The PDK used here is IHP SG13G2 with a modified .lib file: the timing, capacitance and power values were changed, while the .lef, .gds and wire RC files are unchanged. All results below are for the modified .lib, and differ from what the original PDK gives.

$ cat config.mk
export PLATFORM = ihp-sg13g2
export DESIGN_NAME = pipeline_hazard_controller
export DESIGN_NICKNAME = d
export VERILOG_FILES = /design/src/rtl/pipeline_hazard_controller.sv
export SDC_FILE = /design/constraint.sdc
export NUM_CORES = 1
export LEC_CHECK = 0
export BUFFER_PORTS_ARGS = -buffer_cell sg13g2_buf_2
export CORE_MARGIN = 20
export CORE_UTILIZATION = 35
export CTS_BUF_LIST = sg13g2_buf_8 sg13g2_buf_16
export DETAILED_ROUTE_END_ITERATION = 10
export HOLD_SLACK_MARGIN = 0.03
export LIB_FILES = /design/modified/sg13g2_stdcell_typ_1p20V_25C.lib
export PLACE_DENSITY = 0.72
export SLEW_MARGIN = 20
export SYNTH_ARGS = -nofsm -noshare
export SYNTH_HDL_FRONTEND = slang
export SYNTH_SLANG_ARGS = --single-unit
$ cat constraint.sdc
create_clock -name clk -period 2.3 [get_ports clk]
set_clock_uncertainty 0.05 [all_clocks]
set_input_delay 0.69 -clock clk [delete_from_list [all_inputs] [get_ports clk]]
set_output_delay 0.69 -clock clk [all_outputs]
set_load 0.005 [all_outputs]
$ cat src/rtl/pipeline_hazard_controller.sv
// RAW-hazard stall and taken-branch flush/redirect sequencer for a 5-stage MIPS pipeline.
// Define HAZARD_STATS_EN to build the stall/flush statistics counters.
module pipeline_hazard_controller #(
    parameter bit          WB_BYPASS   = 1'b1,
    parameter int unsigned STALL_LIMIT = 15
) (
    input  logic        clk,
    input  logic        reset,
    input  logic        id_valid,
    input  logic [4:0]  id_rs,
    input  logic [4:0]  id_rt,
    input  logic        id_uses_rs,
    input  logic        id_uses_rt,
    input  logic        ex_valid,
    input  logic        ex_reg_write,
    input  logic [4:0]  ex_dst,
    input  logic        mem_valid,
    input  logic        mem_reg_write,
    input  logic [4:0]  mem_dst,
    input  logic        wb_valid,
    input  logic        wb_reg_write,
    input  logic [4:0]  wb_dst,
    input  logic        mem_redirect,
    input  logic [31:0] mem_redirect_pc,
    output logic        pc_write,
    output logic        pc_sel_redirect,
    output logic [31:0] redirect_pc,
    output logic        if_id_write,
    output logic        if_id_flush,
    output logic        id_ex_flush,
    output logic        ex_mem_flush,
    output logic        id_ex_bubble,
    output logic        stall_active,
    output logic        hazard_error,
    output logic [15:0] stall_count,
    output logic [15:0] flush_count
);

    typedef enum logic [1:0] {S_RUN, S_STALL, S_REDIRECT} state_t;

    state_t      r_state;
    logic [31:0] r_redirect_pc;
    logic [7:0]  r_stall_cnt;
    logic        r_hazard_error;

    logic        w_hz;
    logic        w_rd;
    logic        w_active;
    logic        w_take_rd;
    logic        w_stall;
    logic        w_limit_hit;
    logic [8:0]  w_cnt_plus;

    // $zero is never a real dependency, whatever an older instruction claims to write.
    function automatic logic src_hit(input logic [4:0] src);
        logic hit;
        hit = ex_valid & ex_reg_write & (ex_dst == src);
        hit = hit | (mem_valid & mem_reg_write & (mem_dst == src));
        hit = hit | (!WB_BYPASS & wb_valid & wb_reg_write & (wb_dst == src));
        return (src != 5'd0) & hit;
    endfunction

    always_comb begin
        w_hz        = id_valid & ((id_uses_rs & src_hit(id_rs)) | (id_uses_rt & src_hit(id_rt)));
        w_rd        = mem_redirect & mem_valid;
        w_active    = !reset && (r_state != S_REDIRECT);
        w_take_rd   = w_active & w_rd;
        w_stall     = w_active & ~w_rd & w_hz;
        w_cnt_plus  = {1'b0, r_stall_cnt} + 9'd1;
        w_limit_hit = w_stall && (w_cnt_plus >= 9'(STALL_LIMIT));
    end

    always_comb begin
        pc_write        = 1'b0;
        pc_sel_redirect = 1'b0;
        if_id_write     = 1'b0;
        if_id_flush     = 1'b0;
        id_ex_flush     = 1'b0;
        ex_mem_flush    = 1'b0;
        id_ex_bubble    = 1'b0;
        stall_active    = 1'b0;
        if (reset) begin
            if_id_flush  = 1'b1;
            id_ex_flush  = 1'b1;
            ex_mem_flush = 1'b1;
        end else if (r_state == S_REDIRECT) begin
            pc_sel_redirect = 1'b1;
            pc_write        = 1'b1;
            if_id_write     = 1'b1;
            if_id_flush     = 1'b1;
        end else if (w_rd) begin
            if_id_flush  = 1'b1;
            id_ex_flush  = 1'b1;
            ex_mem_flush = 1'b1;
        end else if (w_hz) begin
            id_ex_bubble = 1'b1;
            stall_active = 1'b1;
        end else begin
            pc_write    = 1'b1;
            if_id_write = 1'b1;
        end
    end

    always_ff @(posedge clk) begin
        if (reset) begin
            r_state        <= S_RUN;
            r_redirect_pc  <= 32'd0;
            r_stall_cnt    <= 8'd0;
            r_hazard_error <= 1'b0;
        end else if (r_state == S_REDIRECT) begin
            r_state <= S_RUN;
        end else if (w_rd) begin
            r_state       <= S_REDIRECT;
            r_redirect_pc <= mem_redirect_pc;
            r_stall_cnt   <= 8'd0;
        end else if (w_hz) begin
            r_state     <= S_STALL;
            r_stall_cnt <= (r_stall_cnt == 8'hFF) ? 8'hFF : w_cnt_plus[7:0];
            if (w_limit_hit)
                r_hazard_error <= 1'b1;
        end else begin
            r_state     <= S_RUN;
            r_stall_cnt <= 8'd0;
        end
    end

    assign redirect_pc  = r_redirect_pc;
    // The limit-reaching stall cycle itself already reports the error.
    assign hazard_error = r_hazard_error | w_limit_hit;

`ifdef HAZARD_STATS_EN
    logic [15:0] r_stall_count;
    logic [15:0] r_flush_count;

    always_ff @(posedge clk) begin
        if (reset) begin
            r_stall_count <= 16'd0;
            r_flush_count <= 16'd0;
        end else begin
            if (w_stall && r_stall_count != 16'hFFFF)
                r_stall_count <= r_stall_count + 16'd1;
            if (w_take_rd && r_flush_count != 16'hFFFF)
                r_flush_count <= r_flush_count + 16'd1;
        end
    end

    assign stall_count = r_stall_count;
    assign flush_count = r_flush_count;
`else
    assign stall_count = 16'd0;
    assign flush_count = 16'd0;
`endif

endmodule

$ cat ihp-sg13g2_excerpts/config.mk
# Some lines of ihp-sg13g2/config.mk
# A value set with ?= is a default, which the design's own settings replace.
export DONT_USE_CELLS += \
sg13g2_lgcp_1 \
sg13g2_sighold \
sg13g2_slgcp_1 \
sg13g2_dfrbp_2
export IO_PLACER_V ?= Metal2
export IO_PLACER_H ?= Metal3
export CORE_MARGIN ?= 17.5
export PLACE_DENSITY ?= 0.65
export MIN_ROUTING_LAYER    ?= Metal2
export MAX_ROUTING_LAYER    ?= Metal5
$ cat ihp-sg13g2_excerpts/tech.lef
# Some lines of ihp-sg13g2/lef/sg13g2_tech.lef
LAYER Metal1
  TYPE ROUTING ;
  DIRECTION HORIZONTAL ;
  PITCH 0.42 ;
  WIDTH 0.16 ;
END Metal1
LAYER Metal2
  TYPE ROUTING ;
  DIRECTION VERTICAL ;
  PITCH 0.48 ;
  WIDTH 0.20 ;
END Metal2
LAYER Metal3
  TYPE ROUTING ;
  DIRECTION HORIZONTAL ;
  PITCH 0.42 ;
  WIDTH 0.20 ;
END Metal3
LAYER Metal4
  TYPE ROUTING ;
  DIRECTION VERTICAL ;
  PITCH 0.48 ;
  WIDTH 0.20 ;
END Metal4
LAYER Metal5
  TYPE ROUTING ;
  DIRECTION HORIZONTAL ;
  PITCH 0.42 ;
  WIDTH 0.20 ;
END Metal5
# Some lines of ihp-sg13g2/lef/sg13g2_stdcell.lef
SITE CoreSite
  CLASS CORE ;
  SIZE 0.48 BY 3.78 ;
END CoreSite
$ cat ihp-sg13g2_excerpts/setRC.tcl
# Some lines of ihp-sg13g2/setRC.tcl
# Resistance in kohm and capacitance in pF, per um of wire. Final timing uses extracted values instead.
set_layer_rc -layer Metal2 -resistance 2.53519E-03 -capacitance 1.69121E-04
set_layer_rc -layer Metal3 -resistance 1.54329E-03 -capacitance 1.82832E-04
set_layer_rc -layer Metal4 -resistance 6.31424E-04 -capacitance 1.66454E-04
set_layer_rc -layer Metal5 -resistance 6.84051E-04 -capacitance 8.57431E-05
set_wire_rc -signal -resistance 2.07259E-03 -capacitance 1.73072E-04
set_wire_rc -clock -resistance 2.48603E-03 -capacitance 1.44812E-04
$ cat ihp-sg13g2_excerpts/modified/cells.lib
/* modified .lib: these are not the original PDK's values */
/* Excerpt of the modified library that the flow read. Cells: for some kinds of gate, the type with
   the most instances after synthesis (run 1). It also covers part of the worst setup path after
   layout (run 1). Delay tables are given for some arcs of that path, cut to the rows and columns
   near its slews and loads. Where several tables fit an arc's edges, the slowest sets its delay;
   tables that set no delay on this path are left out. The other tables are samples, cut to their
   first index points. Everything else is left out. */
/* /design/modified/sg13g2_stdcell_typ_1p20V_25C.lib (modified) */
library (sg13g2_stdcell_typ_1p20V_25C) {
  delay_model : table_lookup;
  capacitive_load_unit (1,pf);
  leakage_power_unit : "1pW";
  time_unit : "1ns";
  voltage_unit : "1V";
  nom_voltage : 1.2;
  power_lut_template (POWER_7x7ds1) {
    variable_1 : input_transition_time;
    variable_2 : total_output_net_capacitance;
  }
  lu_table_template (TIMING_DELAY_7x7ds1) {
    variable_1 : input_net_transition;
    variable_2 : total_output_net_capacitance;
  }
  power_lut_template (passive_POWER_7x1ds1) {
    variable_1 : input_transition_time;
  }
  cell (sg13g2_a21oi_2) {
    area : 14.5152;
    pin (Y) {
      direction : "output";
      function : "!((A1*A2)+B1)";
      max_capacitance : 0.6;
      timing () {
        related_pin : "A1";
        timing_sense : negative_unate;
        timing_type : combinational;
        cell_rise (TIMING_DELAY_7x7ds1) {
          index_1 ("0.0966, 0.174, 0.3294");
          index_2 ("0.001, 0.0468, 0.078");
          values ( \
            "0.100274, 0.314231, 0.449734", \
            "0.119557, 0.354651, 0.491859", \
            "0.141831, 0.425699, 0.57216" \
          );
        }
      }
    }
    pin (A1) {
      direction : "input";
      capacitance : 0.00494108;
    }
    pin (A2) {
      direction : "input";
      capacitance : 0.00516824;
    }
    pin (B1) {
      direction : "input";
      capacitance : 0.00479409;
    }
  }
  cell (sg13g2_a22oi_1) {
    area : 10.8486;
    cell_leakage_power : 141.642;
    pin (Y) {
      direction : "output";
      function : "!((A1*A2)+(B1*B2))";
      max_capacitance : 0.3;
      internal_power () {
        related_pin : "B2";
        rise_power (POWER_7x7ds1) {
          index_1 ("0.0186, 0.0966, 0.174");
          index_2 ("0.001, 0.0234");
          values ( \
            "0.00273246, 0.00299048", \
            "0.00245284, 0.00275172", \
            "0.00250818, 0.00273122" \
          );
        }
      }
    }
    pin (A1) {
      direction : "input";
      capacitance : 0.00263807;
    }
    pin (A2) {
      direction : "input";
      capacitance : 0.00263134;
    }
    pin (B1) {
      direction : "input";
      capacitance : 0.00258219;
    }
    pin (B2) {
      direction : "input";
      capacitance : 0.00256308;
    }
  }
  cell (sg13g2_and2_1) {
    area : 9.072;
    cell_leakage_power : 138.986;
    pin (X) {
      direction : "output";
      function : "(A*B)";
      max_capacitance : 0.3;
      timing () {
        related_pin : "A";
        timing_sense : positive_unate;
        timing_type : combinational;
        cell_rise (TIMING_DELAY_7x7ds1) {
          index_1 ("0.0186, 0.0966, 0.174");
          index_2 ("0.001, 0.0234");
          values ( \
            "0.0662975, 0.135082", \
            "0.0984872, 0.168245", \
            "0.119611, 0.190195" \
          );
        }
      }
    }
    pin (A) {
      direction : "input";
      capacitance : 0.00244086;
    }
    pin (B) {
      direction : "input";
      capacitance : 0.00243468;
    }
  }
  cell (sg13g2_buf_1) {
    area : 7.2576;
    cell_leakage_power : 115.833;
    pin (X) {
      direction : "output";
      function : "A";
      max_capacitance : 0.3;
      internal_power () {
        related_pin : "A";
        rise_power (POWER_7x7ds1) {
          index_1 ("0.0186, 0.0966");
          index_2 ("0.001, 0.0234, 0.039");
          values ( \
            "0.00394295, 0.00422585, 0.00421858", \
            "0.0037557, 0.00398759, 0.00404058" \
          );
        }
      }
    }
    pin (A) {
      direction : "input";
      capacitance : 0.00174281;
    }
  }
  cell (sg13g2_buf_2) {
    area : 9.072;
    pin (X) {
      direction : "output";
      function : "A";
      max_capacitance : 0.6;
      timing () {
        related_pin : "A";
        timing_sense : positive_unate;
        timing_type : combinational;
        cell_rise (TIMING_DELAY_7x7ds1) {
          index_1 ("0.0186, 0.0966, 0.174");
          index_2 ("0.001, 0.0468");
          values ( \
            "0.0801777, 0.180469", \
            "0.133717, 0.235554", \
            "0.168358, 0.272313" \
          );
        }
        cell_fall (TIMING_DELAY_7x7ds1) {
          index_1 ("0.0186, 0.0966");
          index_2 ("0.001, 0.0468");
          values ( \
            "0.0872982, 0.175272", \
            "0.13918, 0.229013" \
          );
        }
      }
    }
    pin (A) {
      direction : "input";
      capacitance : 0.00201683;
    }
  }
  cell (sg13g2_dfrbpq_1) {
    area : 48.9888;
    cell_leakage_power : 490.095;
    pin (Q) {
      direction : "output";
      function : "IQ";
      max_capacitance : 0.3;
      timing () {
        related_pin : "CLK";
        timing_sense : non_unate;
        timing_type : rising_edge;
        cell_rise (TIMING_DELAY_7x7ds1) {
          index_1 ("0.0186, 0.0966");
          index_2 ("0.001, 0.0234, 0.039");
          values ( \
            "0.156312, 0.221556, 0.264872", \
            "0.193883, 0.259702, 0.303134" \
          );
        }
      }
    }
    pin (CLK) {
      direction : "input";
      capacitance : 0.00227114;
      internal_power () {
        rise_power (passive_POWER_7x1ds1) {
          index_1 ("0.0186, 0.0966, 0.174");
          values ( \
            "0.0082851, 0.00799537, 0.00801517" \
          );
        }
      }
    }
    pin (D) {
      direction : "input";
      capacitance : 0.00116409;
    }
    pin (RESET_B) {
      direction : "input";
      capacitance : 0.00417106;
    }
    ff (IQ,IQN) {
      clear : "RESET_B'";
      clocked_on : "CLK";
      next_state : "D";
    }
  }
  cell (sg13g2_inv_1) {
    area : 5.4432;
    cell_leakage_power : 73.0837;
    pin (Y) {
      direction : "output";
      function : "!(A)";
      max_capacitance : 0.3;
      timing () {
        related_pin : "A";
        timing_sense : negative_unate;
        timing_type : combinational;
        cell_rise (TIMING_DELAY_7x7ds1) {
          index_1 ("0.0186, 0.0966, 0.174");
          index_2 ("0.001, 0.0234, 0.039");
          values ( \
            "0.0195365, 0.0806521, 0.12173", \
            "0.0378417, 0.12101, 0.163725", \
            "0.0469863, 0.152978, 0.200675" \
          );
        }
      }
    }
    pin (A) {
      direction : "input";
      capacitance : 0.00200722;
    }
  }
  cell (sg13g2_nand2_1) {
    area : 7.2576;
    cell_leakage_power : 49.5598;
    pin (Y) {
      direction : "output";
      function : "!(A*B)";
      max_capacitance : 0.3;
    }
    pin (A) {
      direction : "input";
      capacitance : 0.00236646;
    }
    pin (B) {
      direction : "input";
      capacitance : 0.00244206;
    }
  }
  cell (sg13g2_nand4_1) {
    area : 10.8864;
    pin (Y) {
      direction : "output";
      function : "!(A*B*C*D)";
      max_capacitance : 0.3;
      timing () {
        related_pin : "B";
        timing_sense : negative_unate;
        timing_type : combinational;
        cell_fall (TIMING_DELAY_7x7ds1) {
          index_1 ("0.0966, 0.174, 0.3294");
          index_2 ("0.001, 0.0234");
          values ( \
            "0.0951624, 0.2756", \
            "0.113225, 0.305363", \
            "0.139325, 0.359491" \
          );
        }
      }
    }
    pin (A) {
      direction : "input";
      capacitance : 0.00235424;
    }
    pin (B) {
      direction : "input";
      capacitance : 0.00246848;
    }
    pin (C) {
      direction : "input";
      capacitance : 0.00248384;
    }
    pin (D) {
      direction : "input";
      capacitance : 0.00245946;
    }
  }
  cell (sg13g2_nor2_1) {
    area : 7.2576;
    cell_leakage_power : 57.2172;
    pin (Y) {
      direction : "output";
      function : "!(A+B)";
      max_capacitance : 0.3;
    }
    pin (A) {
      direction : "input";
      capacitance : 0.00234132;
    }
    pin (B) {
      direction : "input";
      capacitance : 0.00224768;
    }
  }
  cell (sg13g2_nor4_2) {
    area : 21.7728;
    pin (Y) {
      direction : "output";
      function : "!(A+B+C+D)";
      max_capacitance : 0.6;
      timing () {
        related_pin : "C";
        timing_sense : negative_unate;
        timing_type : combinational;
        cell_rise (TIMING_DELAY_7x7ds1) {
          index_1 ("0.0186, 0.0966, 0.174");
          index_2 ("0.001, 0.0468");
          values ( \
            "0.0914896, 0.366506", \
            "0.115165, 0.392629", \
            "0.13108, 0.416917" \
          );
        }
      }
    }
    pin (A) {
      direction : "input";
      capacitance : 0.00443434;
    }
    pin (B) {
      direction : "input";
      capacitance : 0.00440221;
    }
    pin (C) {
      direction : "input";
      capacitance : 0.00436749;
    }
    pin (D) {
      direction : "input";
      capacitance : 0.00426116;
    }
  }
  cell (sg13g2_o21ai_1) {
    area : 9.072;
    cell_leakage_power : 92.4472;
    pin (Y) {
      direction : "output";
      function : "!((A1+A2)*B1)";
      max_capacitance : 0.3;
      timing () {
        related_pin : "A1";
        timing_sense : negative_unate;
        timing_type : combinational;
        cell_fall (TIMING_DELAY_7x7ds1) {
          index_1 ("0.0966, 0.174");
          index_2 ("0.001, 0.0234");
          values ( \
            "0.0673552, 0.162431", \
            "0.0826951, 0.189794" \
          );
        }
      }
    }
    pin (A1) {
      direction : "input";
      capacitance : 0.00229265;
    }
    pin (A2) {
      direction : "input";
      capacitance : 0.00227161;
    }
    pin (B1) {
      direction : "input";
      capacitance : 0.00218255;
    }
  }
  cell (sg13g2_or4_2) {
    area : 16.3296;
    cell_leakage_power : 151.376;
    pin (X) {
      direction : "output";
      function : "(A+B+C+D)";
      max_capacitance : 0.6;
      timing () {
        related_pin : "A";
        timing_sense : positive_unate;
        timing_type : combinational;
        cell_rise (TIMING_DELAY_7x7ds1) {
          index_1 ("0.0186, 0.0966, 0.174");
          index_2 ("0.001, 0.0468");
          values ( \
            "0.067612, 0.133403", \
            "0.107096, 0.173105", \
            "0.135839, 0.203415" \
          );
        }
      }
    }
    pin (A) {
      direction : "input";
      capacitance : 0.00236249;
    }
    pin (B) {
      direction : "input";
      capacitance : 0.00229552;
    }
    pin (C) {
      direction : "input";
      capacitance : 0.00226642;
    }
    pin (D) {
      direction : "input";
      capacitance : 0.00218782;
    }
  }
  cell (sg13g2_tiehi) {
    area : 7.2576;
    cell_leakage_power : 45.2916;
    pin (L_HI) {
      direction : "output";
      function : "1";
    }
  }
  cell (sg13g2_xor2_1) {
    area : 14.5152;
    cell_leakage_power : 112.738;
    pin (X) {
      direction : "output";
      function : "(A^B)";
      max_capacitance : 0.3;
      timing () {
        related_pin : "A";
        timing_sense : positive_unate;
        timing_type : combinational;
        when : "!B";
        cell_fall (TIMING_DELAY_7x7ds1) {
          index_1 ("0.0186, 0.0966");
          index_2 ("0.001, 0.0234, 0.039");
          values ( \
            "0.0788912, 0.134271, 0.166144", \
            "0.104924, 0.161216, 0.193247" \
          );
        }
      }
    }
    pin (A) {
      direction : "input";
      capacitance : 0.00465367;
    }
    pin (B) {
      direction : "input";
      capacitance : 0.00415984;
    }
  }
}
(results with the modified .lib)
; Word level (Yosys, flattened, before mapping)
; Index checks and enable logic that the tools add are counted.
[word_totals]
regBits = 43
input_bits = 69
[op_classes]
add_sub_neg = 1
n_lt_le_gt_ge = 1
eq_ne = 7
n_mux = 20
bitwise_logic = 20
reduce_logical = 9
[op_table]
columns = operator, n
row1 = 8-bit two-way mux, 3
row2 = 5-bit equality test, 4
row3 = 1-bit two-way mux, 16
row4 = 1-bit bitwise AND, 14
row5 = 5-bit nonzero test, 2
row6 = "8-bit by 1-bit adder with 9-bit output, second input constant", 1
row7 = "9-bit by 4-bit >= comparator with 1-bit output, second input constant", 1
row8 = "8-bit equality test, second input constant", 1
row9 = 1-bit OR, 4
row10 = 4-bit AND reduction, 1
row11 = 3-bit OR reduction, 1
row12 = "2-bit equality test, second input constant", 1
row13 = 1-bit logical AND, 2
row14 = 2-bit two-way mux, 1
row15 = "2-bit != test, second input constant", 1
row16 = 1-bit NOT, 2
row17 = 2-bit AND reduction, 1
row18 = 2-bit OR reduction, 1
row19 = 1-bit logical NOT, 1

; Logic depth before layout (Yosys ltp)
; Gate-level depths: netlist (run 1).
[logic_depth]
ltp_word = 11
mapped_depth = 9

; Worst setup path after synthesis (run 1)
; Ideal clock, no wire load.
[synth_timing]
path_type = in2out
from = in id_rs[3]
to = out stall_active
arrival_time_ns = 1.608
slack_ns = -0.048
path_stages = 9
n_path_buf = 3
cell_sequence = xor2_1 > nor4_2 > nand4_1 > a21oi_2 > o21ai_1 > buf_4 > buf_16 > inv_1 > buf_1
[synth_via]
elab_chain_len = 11
[synth_lines]
columns = element, line_no
row1 = start: declaration, 10  ; input logic [4:0] id_rs,
row2 = "5-bit equality test, on equally long branches", "57, 58"
row3 = "1-bit bitwise AND, on equally long branches", "57, 58"
row4 = 1-bit OR, 58  ; hit = hit | (mem_valid & mem_reg_write & (mem_dst == src));
row5 = 1-bit bitwise AND (*), 60  ; return (src != 5'd0) & hit;
row6 = 1-bit bitwise AND (*), 64  ; w_hz = id_valid & ((id_uses_rs & src_hit(id_rs)) | (id_uses_rt & src_hit(id_rt)));
row7 = 1-bit OR (*), 64
row8 = 1-bit bitwise AND (*), 64
row9 = 1-bit two-way mux (*) (4 in a row), n/a
row10 = end: declaration, 33  ; output logic stall_active,
; Mark *: on every way between the ends. The rest lies on a longest branch, timed or not.

; Final worst setup path (run 1)
[layout_timing]
from = in id_rt[3]
to = out hazard_error
[layout_via]
elab_chain_len = 10
[layout_lines]
columns = element, line_no
row1 = start: declaration, 11  ; input logic [4:0] id_rt,
row2 = "5-bit equality test, on equally long branches", "57, 58"
row3 = "1-bit bitwise AND, on equally long branches", "57, 58"
row4 = 1-bit OR, 58
row5 = 1-bit bitwise AND (*), 60
row6 = 1-bit bitwise AND (*), 64
row7 = 1-bit OR (*), 64
row8 = 1-bit bitwise AND (*), 64
row9 = 1-bit bitwise AND (*), 68  ; w_stall = w_active & ~w_rd & w_hz;
row10 = 1-bit logical AND (*), 70  ; w_limit_hit = w_stall && (w_cnt_plus >= 9'(STALL_LIMIT));
row11 = 1-bit OR (*), 129  ; assign hazard_error = r_hazard_error | w_limit_hit;
row12 = end: declaration, 34  ; output logic hazard_error,
; Marked as above.

; The excerpt's cells in the synthesized netlist (run 1)
[synth_cell_usage]
columns = lib_cell, n, total_area_um2
row1 = dfrbpq_1, 43, 2106.5
row2 = inv_1, 43, 234.1
row3 = buf_1, 42, 304.8
row4 = a22oi_1, 33, 358.0
row5 = xor2_1, 16, 232.2
row6 = o21ai_1, 10, 90.7
row7 = nand2_1, 10, 72.6
row8 = nand4_1, 5, 54.4
row9 = nor2_1, 5, 36.3
row10 = nor4_2, 3, 65.3
row11 = and2_1, 3, 27.2
row12 = a21oi_2, 2, 29.0
row13 = or4_2, 1, 16.3
row14 = tiehi, 1, 7.3
row15 = types not in the excerpt (12), 38, 442.7
row16 = all cells, 255, 4077.5

; Worst setup path after layout (run 1), arc by arc
; Loads are pin plus wire capacitance. Wire resistance can move a delay away from a plain table lookup.
[layout_path_start]
path_type = in2out
port_arrival_ns = 0.6900
[layout_arcs]
columns = lib_cell, arc, edge_in_out, wire_delay_in_ns, input_slew_ns, load_pF, cell_delay_ns
row1 = buf_2, A -> X, fall -> fall, 0.0000, 0.0001, 0.0180, 0.1073
row2 = xor2_1, A -> X, fall -> fall, 0.0002, 0.0556, 0.0084, 0.1096
row3 = nor4_2, C -> Y, fall -> rise, 0.0002, 0.0628, 0.0054, 0.1316
row4 = nand4_1, B -> Y, rise -> fall, 0.0000, 0.1102, 0.0084, 0.1583
row5 = a21oi_2, A1 -> Y, fall -> rise, 0.0001, 0.1275, 0.0079, 0.1413
row6 = o21ai_1, A1 -> Y, rise -> fall, 0.0001, 0.0966, 0.0117, 0.1126
row7 = a21o_1, B1 -> X, fall -> fall, 0.0002, 0.0824, 0.0048, 0.1903
row8 = nand2_1, A -> Y, fall -> rise, 0.0000, 0.0486, 0.0030, 0.0365
row9 = buf_2, A -> X, rise -> rise, 0.0000, 0.0276, 0.0080, 0.1017
[layout_capture]
arrival_time_ns = 1.7803
t_required_ns = 1.5600
slack_ns = -0.2203

(results with the modified .lib)
==> impl_results.html, run 1 <==
<table>
<tr><th>Metric</th><th>Value</th></tr>
<tr><th colspan="2">Timing</th></tr>
<tr><td>Worst slew pin tran</td><td>0.305 ns</td></tr>
<tr><td>Max-fanout violation count</td><td>0</td></tr>
<tr><td>Hold Violations, Final</td><td>0</td></tr>
<tr><td>Endpoints failing setup</td><td>5</td></tr>
<tr><td>Share of the clock period used by the worst path after layout</td><td>110%</td></tr>
<tr><td>RSZ-0062 raised after global routing</td><td>yes</td></tr>
<tr><td>Worst Hold Margin</td><td>0.266 ns</td></tr>
<tr><td>Min cycle time layout</td><td>2.52 ns</td></tr>
<tr><td>Fmax achieved</td><td>397 MHz</td></tr>
<tr><td>Slew headroom</td><td>87.8%</td></tr>
<tr><td>Final Worst Setup Slack</td><td>-0.220 ns</td></tr>
<tr><td>Final slew viol count</td><td>0</td></tr>
<tr><th colspan="2">Finish</th></tr>
<tr><td>Register area</td><td>0.00211 sq mm</td></tr>
<tr><td>Count of fill cells added during filler insertion</td><td>647</td></tr>
<tr><td>Syn-to-layout area delta</td><td>44.0%</td></tr>
<tr><td>Number of diodes</td><td>0</td></tr>
<tr><td>Multi-input gate area in the final layout</td><td>0.00138 sq mm</td></tr>
<tr><td>Final-stage net count</td><td>496</td></tr>
<tr><td>Finished Layout Cells</td><td>430</td></tr>
<tr><td>Fraction of layout cells with a size suffix above 1</td><td>29.5%</td></tr>
<tr><th colspan="2">Route</th></tr>
<tr><td>Via count</td><td>1952</td></tr>
<tr><td>Wire length reported by the detailed router</td><td>10200 um</td></tr>
<tr><td>Vias/cell</td><td>4.54</td></tr>
<tr><td>Average wire length per cell after detail routing</td><td>23.7 um</td></tr>
<tr><td>Final antenna-violating net count</td><td>0</td></tr>
<tr><td>Pre-Repair DR Iteration Count</td><td>4</td></tr>
<tr><td>Detailed Route Iter0 Violations</td><td>78</td></tr>
<tr><td>DRC violations left</td><td>0</td></tr>
<tr><th colspan="2">Logic synthesis</th></tr>
<tr><td>Primary flip-flop cell chosen by synthesis mapping</td><td>dfrbpq_1</td></tr>
<tr><td>Number of warnings issued by yosys</td><td>1</td></tr>
<tr><td>Sequential fraction of the synthesis area</td><td>51.7%</td></tr>
<tr><td>Mean Syn Cell Area</td><td>16.0 sq um</td></tr>
<tr><td>Netlist Area Pre-Place</td><td>0.00408 sq mm</td></tr>
<tr><td>Share of the synthesized area in the top cell type</td><td>51.7%</td></tr>
<tr><td>Post-Synthesis Cells</td><td>255</td></tr>
<tr><td>Dominant cell type by area after synthesis</td><td>dfrbpq_1</td></tr>
<tr><td>Cell types with the largest area share after synthesis</td><td>dfrbpq_1, a22oi_1, buf_1</td></tr>
<tr><td>Number of different library cells in the post-synthesis netlist</td><td>26</td></tr>
<tr><td>Flops &amp; latches, synth</td><td>43</td></tr>
<tr><th colspan="2">Critical path</th></tr>
<tr><td>Nature of the critical path startpoint</td><td>primary input</td></tr>
<tr><td>Start of the worst register-to-register path</td><td>r_state[1]$_SDFF_PP0_</td></tr>
<tr><td>CP max FO</td><td>2</td></tr>
<tr><td>Category of the worst setup path capture point</td><td>primary output</td></tr>
<tr><td>Critical path launch point</td><td>id_rt[3]</td></tr>
<tr><td>Arrival time at the worst endpoint</td><td>1.78 ns</td></tr>
<tr><td>Data required time at the worst endpoint</td><td>1.56 ns</td></tr>
<tr><td>Category of the critical setup timing path</td><td>in2out</td></tr>
<tr><td>Number of cells on the worst reg-to-reg path</td><td>7</td></tr>
<tr><th colspan="2">Worst hold path</th></tr>
<tr><td>Origin of the worst min-delay path</td><td>r_hazard_error$_SDFFE_PP0P_</td></tr>
<tr><td>Type of the worst min-delay path</td><td>reg2reg</td></tr>
<tr><td>Hold path cells</td><td>2</td></tr>
<tr><th colspan="2">Clocking</th></tr>
<tr><td>Deepest level of the CTS H-tree</td><td>3</td></tr>
<tr><td>Sinks on Clock Net</td><td>43</td></tr>
<tr><td>Number of buffers created by CTS</td><td>9</td></tr>
<tr><td>Clock Latency Late Sink</td><td>0.24 ns</td></tr>
<tr><td>Clock tree from TritonCTS</td><td>done</td></tr>
<tr><td>Root cell of the clock tree</td><td>buf_8</td></tr>
<tr><td>Number of buffers on the longest clock path</td><td>2</td></tr>
<tr><td>Clock Pin Slew Worst Setup and Hold Paths</td><td>0.04 ns</td></tr>
<tr><th colspan="2">Die</th></tr>
<tr><td>Tap Cells</td><td>0</td></tr>
<tr><td>Initial Utilization</td><td>37.2%</td></tr>
<tr><td># rows</td><td>27</td></tr>
<tr><td>Die Y</td><td>148 um</td></tr>
<tr><td>Die X-Extent</td><td>148 um</td></tr>
<tr><td>Die outline area</td><td>0.0219 sq mm</td></tr>
<tr><td>IO Pins</td><td>142</td></tr>
<tr><td>Core region area</td><td>0.0110 sq mm</td></tr>
<tr><th colspan="2">Placed design</th></tr>
<tr><td>Pre-CTS WS</td><td>-0.251 ns</td></tr>
<tr><td>Detail Placement HPWL</td><td>8490 um</td></tr>
<tr><td>Count of port buffers added during placement</td><td>102</td></tr>
<tr><td>Cell total after placement</td><td>415</td></tr>
<tr><td>GPL Wtd Cong</td><td>0.583</td></tr>
<tr><th colspan="2">Outcome</th></tr>
<tr><td>Run status</td><td>complete, but fails checks</td></tr>
<tr><td>Failing checks</td><td>setup timing</td></tr>
<tr><th colspan="2">Power</th></tr>
<tr><td>Worst ir drop on vdd</td><td>2.02 mV</td></tr>
<tr><td>PwrDens</td><td>221 mW/mm^2</td></tr>
<tr><td>Leakage power of the design</td><td>0.289 uW</td></tr>
<tr><th colspan="2">Global route</th></tr>
<tr><td>Global-route wire length before repair</td><td>14500 um</td></tr>
<tr><td>Pin count of the biggest net entering global routing</td><td>9</td></tr>
<tr><td>GRT Util Overall</td><td>6.20%</td></tr>
<tr><td>Via count of the first global-routing pass</td><td>2095</td></tr>
<tr><td>Number of antenna violations at the first check in global routing</td><td>0</td></tr>
<tr><td>Grt total ovfl</td><td>0</td></tr>
<tr><th colspan="2">Run</th></tr>
<tr><td>Max Cap Violations</td><td>0</td></tr>
</table>
==> worst paths after layout <==
check,to,slack (ns)
worst max-delay path,hazard_error,-0.22
worst min register to register,r_hazard_error$_SDFFE_PP0P_,0.27
worst max register to register,redirect_pc[5]$_SDFFE_PP0P_,0.84
worst min-delay path,r_hazard_error$_SDFFE_PP0P_,0.27
==> layout by cell type, fill, tap and decap left out <==
cell,synthesis,routed
a22oi_1,33,33
a21oi_2,2,3
buf_16,1,1
buf_2,0,96
tiehi,1,43
nor2_1,5,5
nand3_1,4,4
nor2b_1,2,2
nor3_1,1,1
nand2_1,10,10
inv_1,43,47
nand2b_1,7,7
a21oi_1,6,5
xnor2_1,4,4
dfrbpq_1,43,43
xor2_1,16,16
and2_1,3,3
a21o_1,7,7
buf_8,0,21
nor4_1,3,2
inv_4,0,1
tielo,1,32
or4_2,1,1
nand4_1,5,5
or4_1,1,1
buf_1,42,23
nor4_2,3,4
o21ai_1,10,10
==> state kept, by name (all words and copies together) (netlist names) <==
signal,flops
redirect_pc,32
r_stall_cnt,8
r_state,2
r_hazard_error,1
==> logic make-up after synthesis <==
| logic type | count (synthesis) | share of synthesized area (%) |
|---|---|---|
| AO/OA/AOI/OAI | 58 | 15.2 |
| XOR/XNOR | 20 | 7.12 |
| buffers and inverters | 87 | 14.7 |
| flip-flops | 43 | 51.7 |
| other | 2 | 0.356 |
| AND/OR/NAND/NOR | 45 | 10.9 |
==> power by group <==
| group | total (uW) | internal (uW) | switching [uW] |
|---|---|---|---|
| Combinational | 142 | 69.2 | 72.9 |
| Clock | 367 | 203 | 164 |
| Sequential | 791 | 784 | 7.71 |
==> critical path, cell delays in order <==
cell     delay (ns)
buf_2          0.11
xor2_1         0.11
nor4_2         0.13
nand4_1        0.16
a21oi_2        0.14
o21ai_1        0.11
a21o_1         0.19
nand2_1        0.04
buf_2          0.10
==> per-layer routing <==
layer   vias up  routed length (um)  part of all wire [%]  track usage, %
Metal1     1118                   -                     -               -
Metal2      820                5770                    56            15.8
Metal3       14                4390                    43            9.72
Metal4        0                  51                  0.50               0
Metal5        -                   0                     0               0
==> what timing repair did <==
item / 4_1_cts / 5_1_grt
endpoints found under the setup margin: 5 / 9
setup buffers: 0 / 1
hold buffers: 0 / 0
gates cloned: 0 / 0
pin swaps: 6 / 5
gates resized for setup: 6 / 14
==> cells in the mapped netlist (4+ instances only) <==
library cell / number
nor2_1: 5
xnor2_1: 4
a22oi_1: 33
dfrbpq_1: 43
a21o_1: 7
xor2_1: 16
o21ai_1: 10
buf_1: 42
nand3_1: 4
nand2_1: 10
nand4_1: 5
nand2b_1: 7
inv_1: 43
a21oi_1: 6
==> layout make-up <==
class	count	share of cell area, %
Clock buffer	9	3.62
Tie cell	75	9.27
Timing Repair Buffer	132	23.3
Multi-Input combinational cell	123	23.4
Clock inverter	5	0.464
Inverter	43	4.08
Sequential cell	43	35.9
==> per-stage QoR <==
step	utilization [%]	total power (uW)	TNS (ns)	area, sq um
2_1_floorplan	-	864	-0.0512	4620
3_5_place_dp	49.1	928	-2.01	5390
6_report	53.5	1300	-0.924	5870
5_1_grt	53.5	1360	-1.21	5870
4_1_cts	52.1	1310	-0.986	5720
3_3_place_gp	49.1	924	-1.65	5390
Note: power is estimated with default switching activity, not from simulation.
==> run 2, diff against run 1 <==
- CTS_BUF_LIST: sg13g2_buf_8 sg13g2_buf_16 -> not set
(results with the modified .lib)
==> run 2 against run 1 <==
Effect of this change:
- the run still ends with setup timing unresolved
- sequential cell count unchanged
- combinational power about the same
- die area did not move
- core utilization shrank 0.38 points
- via count grew 0.72%
- non-clock buffer count rose by 2
- clock power is 25% lower
- routed wire length rose by 0.26%
- largest cell class unchanged
==> impl_results.html, run 2 (synthesis gave the netlist of run 1 again) <==
<table>
<tr><th>Metric</th><th>Value</th></tr>
<tr><th colspan="2">Outcome</th></tr>
<tr><td>Run status</td><td>complete, but fails checks</td></tr>
<tr><td>Failing checks</td><td>setup timing</td></tr>
<tr><th colspan="2">Clocking</th></tr>
<tr><td>Clock Pin Slew Worst Setup and Hold Paths</td><td>0.06 ns</td></tr>
<tr><td>Number of buffers on the longest clock path</td><td>2</td></tr>
<tr><td>Root cell of the clock tree</td><td>buf_4</td></tr>
<tr><td>Clock Latency Late Sink</td><td>0.33 ns</td></tr>
<tr><td>Hold buffer count at CTS</td><td>0</td></tr>
<tr><td>Deepest level of the CTS H-tree</td><td>3</td></tr>
<tr><td>Sinks on Clock Net</td><td>43</td></tr>
<tr><td>Clock tree from TritonCTS</td><td>done</td></tr>
<tr><td>Number of buffers created by CTS</td><td>9</td></tr>
<tr><th colspan="2">Finish</th></tr>
<tr><td>Count of fill cells added during filler insertion</td><td>651</td></tr>
<tr><td>Register area</td><td>0.00211 sq mm</td></tr>
<tr><td>Commonest non-fill, non-tap cell in the layout</td><td>buf_2</td></tr>
<tr><td>Multi-input gate area in the final layout</td><td>0.00138 sq mm</td></tr>
<tr><td>Fraction of layout cells with a size suffix above 1</td><td>30.8%</td></tr>
<tr><td>Final-stage net count</td><td>498</td></tr>
<tr><td>Commonest cells after routing, fill and taps aside</td><td>buf_2, dfrbpq_1, tiehi, inv_1, a22oi_1</td></tr>
<tr><td>Syn-to-layout area delta</td><td>42.9%</td></tr>
<tr><td>Number of diodes</td><td>0</td></tr>
<tr><td>Max reg flops</td><td>32</td></tr>
<tr><td>Finished Layout Cells</td><td>432</td></tr>
<tr><th colspan="2">Global route</th></tr>
<tr><td>Via count of the first global-routing pass</td><td>2093</td></tr>
<tr><td>Grt total ovfl</td><td>0</td></tr>
<tr><td>Global-route wire length before repair</td><td>14500 um</td></tr>
<tr><td>GRT Util Overall</td><td>6.18%</td></tr>
<tr><td>Pin count of the biggest net entering global routing</td><td>9</td></tr>
<tr><td>Number of antenna violations at the first check in global routing</td><td>0</td></tr>
<tr><th colspan="2">Timing</th></tr>
<tr><td>Min cycle time layout</td><td>2.54 ns</td></tr>
<tr><td>Endpoints failing setup</td><td>5</td></tr>
<tr><td>Max-fanout violation count</td><td>0</td></tr>
<tr><td>Fmax achieved</td><td>394 MHz</td></tr>
<tr><td>RSZ-0062 raised after global routing</td><td>yes</td></tr>
<tr><td>Final slew viol count</td><td>0</td></tr>
<tr><td>Hold Violations, Final</td><td>0</td></tr>
<tr><td>Slew headroom</td><td>88.0%</td></tr>
<tr><td>Worst slew pin tran</td><td>0.300 ns</td></tr>
<tr><td>Final Worst Setup Slack</td><td>-0.239 ns</td></tr>
<tr><td>Sum of negative setup slack</td><td>-0.982 ns</td></tr>
<tr><td>Share of the clock period used by the worst path after layout</td><td>110%</td></tr>
<tr><th colspan="2">Critical path</th></tr>
<tr><td>Arrival time at the worst endpoint</td><td>1.80 ns</td></tr>
<tr><td>Category of the critical setup timing path</td><td>in2out</td></tr>
<tr><td>Data required time at the worst endpoint</td><td>1.56 ns</td></tr>
<tr><td>Register-to-register setup slack</td><td>0.76 ns</td></tr>
<tr><td>Number of cells on the worst reg-to-reg path</td><td>12</td></tr>
<tr><td>CP max FO</td><td>2</td></tr>
<tr><td>Start of the worst register-to-register path</td><td>r_state[0]$_SDFF_PP0_</td></tr>
<tr><td>Critical path launch point</td><td>id_rt[3]</td></tr>
<tr><td>Termination of the worst setup path</td><td>hazard_error</td></tr>
<tr><td>Destination of the worst register-to-register timing path</td><td>r_stall_cnt[7]$_SDFFE_PP0N_</td></tr>
<tr><td>Category of the worst setup path capture point</td><td>primary output</td></tr>
<tr><td>Nature of the critical path startpoint</td><td>primary input</td></tr>
<tr><th colspan="2">Die</th></tr>
<tr><td>Die X-Extent</td><td>148 um</td></tr>
<tr><td>Die outline area</td><td>0.0219 sq mm</td></tr>
<tr><td># rows</td><td>27</td></tr>
<tr><td>Core region area</td><td>0.0110 sq mm</td></tr>
<tr><td>Initial Utilization</td><td>37.2%</td></tr>
<tr><td>IO Pins</td><td>142</td></tr>
<tr><td>Tap Cells</td><td>0</td></tr>
<tr><td>Die Y</td><td>148 um</td></tr>
<tr><th colspan="2">Power</th></tr>
<tr><td>Clock network fraction of design power</td><td>22.9%</td></tr>
<tr><td>PwrDens</td><td>207 mW/mm^2</td></tr>
<tr><td>Share of power burned in registers</td><td>65.3%</td></tr>
<tr><td>Switching power of the nets</td><td>230 uW</td></tr>
<tr><td>Power Internal</td><td>975 uW</td></tr>
<tr><td>Portion of total power attributed to combinational logic</td><td>11.8%</td></tr>
<tr><td>Leakage power of the design</td><td>0.288 uW</td></tr>
<tr><td>Worst ir drop on vdd</td><td>2.35 mV</td></tr>
<tr><td>Switching part of the total</td><td>19.1%</td></tr>
<tr><th colspan="2">Route</th></tr>
<tr><td>Detailed Route Iter0 Violations</td><td>88</td></tr>
<tr><td>Pre-Repair DR Iteration Count</td><td>4</td></tr>
<tr><td>Via count</td><td>1966</td></tr>
<tr><td>Average wire length per cell after detail routing</td><td>23.7 um</td></tr>
<tr><td>Wire length reported by the detailed router</td><td>10200 um</td></tr>
<tr><td>Final antenna-violating net count</td><td>0</td></tr>
<tr><td>DRC violations left</td><td>0</td></tr>
<tr><td>Vias/cell</td><td>4.55</td></tr>
<tr><th colspan="2">Placed design</th></tr>
<tr><td>Count of port buffers added during placement</td><td>102</td></tr>
<tr><td>Pre-CTS WS</td><td>-0.251 ns</td></tr>
<tr><td>Cell total after placement</td><td>415</td></tr>
<tr><td>Detail Placement HPWL</td><td>8490 um</td></tr>
<tr><td>GPL Wtd Cong</td><td>0.583</td></tr>
<tr><th colspan="2">Worst hold path</th></tr>
<tr><td>Type of the worst min-delay path</td><td>reg2reg</td></tr>
<tr><th colspan="2">Run</th></tr>
<tr><td>Max Cap Violations</td><td>0</td></tr>
</table>
[run 2: changes by cell type in the layout (fill, tap and decap cells not counted)]
cell and delta:
buf_1 +1, inv_1 -5, buf_4 +10, buf_8 -9
buf_2 +5
[run 2: worst min path at each step]
stage | slack [ns] | cells past startpoint | endpoint | startpoint
after global routing | 0.31 | 2 | redirect_pc[18]$_SDFFE_PP0P_ | redirect_pc[18]$_SDFFE_PP0P_
after CTS | 0.28 | 2 | r_hazard_error$_SDFFE_PP0P_ | r_hazard_error$_SDFFE_PP0P_
after global placement | 0.25 | 2 | r_hazard_error$_SDFFE_PP0P_ | r_hazard_error$_SDFFE_PP0P_
after floorplan | 0.23 | 2 | r_hazard_error$_SDFFE_PP0P_ | r_hazard_error$_SDFFE_PP0P_
after detailed placement | 0.26 | 2 | r_hazard_error$_SDFFE_PP0P_ | r_hazard_error$_SDFFE_PP0P_
final | 0.27 | 2 | r_hazard_error$_SDFFE_PP0P_ | r_hazard_error$_SDFFE_PP0P_
[run 2: area by class of cell]
cell class | count | share of cell area (%)
flip-flops and latches | 43 | 36.1
clock buffers | 14 | 3.02
repair buffers | 134 | 23.8
tie cells | 75 | 9.34
multi-input cells | 123 | 23.6
inverters | 43 | 4.11
[run 2: timing repair]
action / CTS / global route
endpoints found under the setup margin: 5 / 5
resized for setup: 6 / 16
setup buffers: 0 / 3
pin swaps: 6 / 5
[run 2: through the flow]
stage	total power [uW]	instance area [sq um]	util [%]	hold slack [ns]
finish	1210	5830	53.1	0.272
global route	1270	5830	53.1	0.315
CTS	1210	5650	51.5	0.281
detailed placement	928	5390	49.1	0.262
global placement	924	5390	49.1	0.251
floorplan	864	4620	-	0.233
[run 2: critical path, stage by stage]
cell and delay, ns:
buf_2 0.11, xor2_1 0.11, nor4_2 0.13, nand4_1 0.16, a21oi_2 0.14, o21ai_1 0.12
a21o_1 0.20, nand2_1 0.04, buf_2 0.10
[run 2: power by group through the flow]
stage	combinational, uW	clock, uW	sequential, uW
5_1_grt	161	317	787
6_report	142	276	787
2_1_floorplan	63.8	0	801
3_5_place_dp	127	0	801
3_3_place_gp	124	0	800
4_1_cts	132	289	787
[run 2: routing by layer]
| metal | global-route usage, % | routed length (um) | share of wire [%] | vias up |
|---|---|---|---|---|
| Metal1 | - | - | - | 1122 |
| Metal2 | 15.8 | 5740 | 56 | 832 |
| Metal3 | 9.67 | 4410 | 43 | 12 |
| Metal4 | 0 | 77 | 0.75 | 0 |
| Metal5 | 0 | 0 | 0 | - |
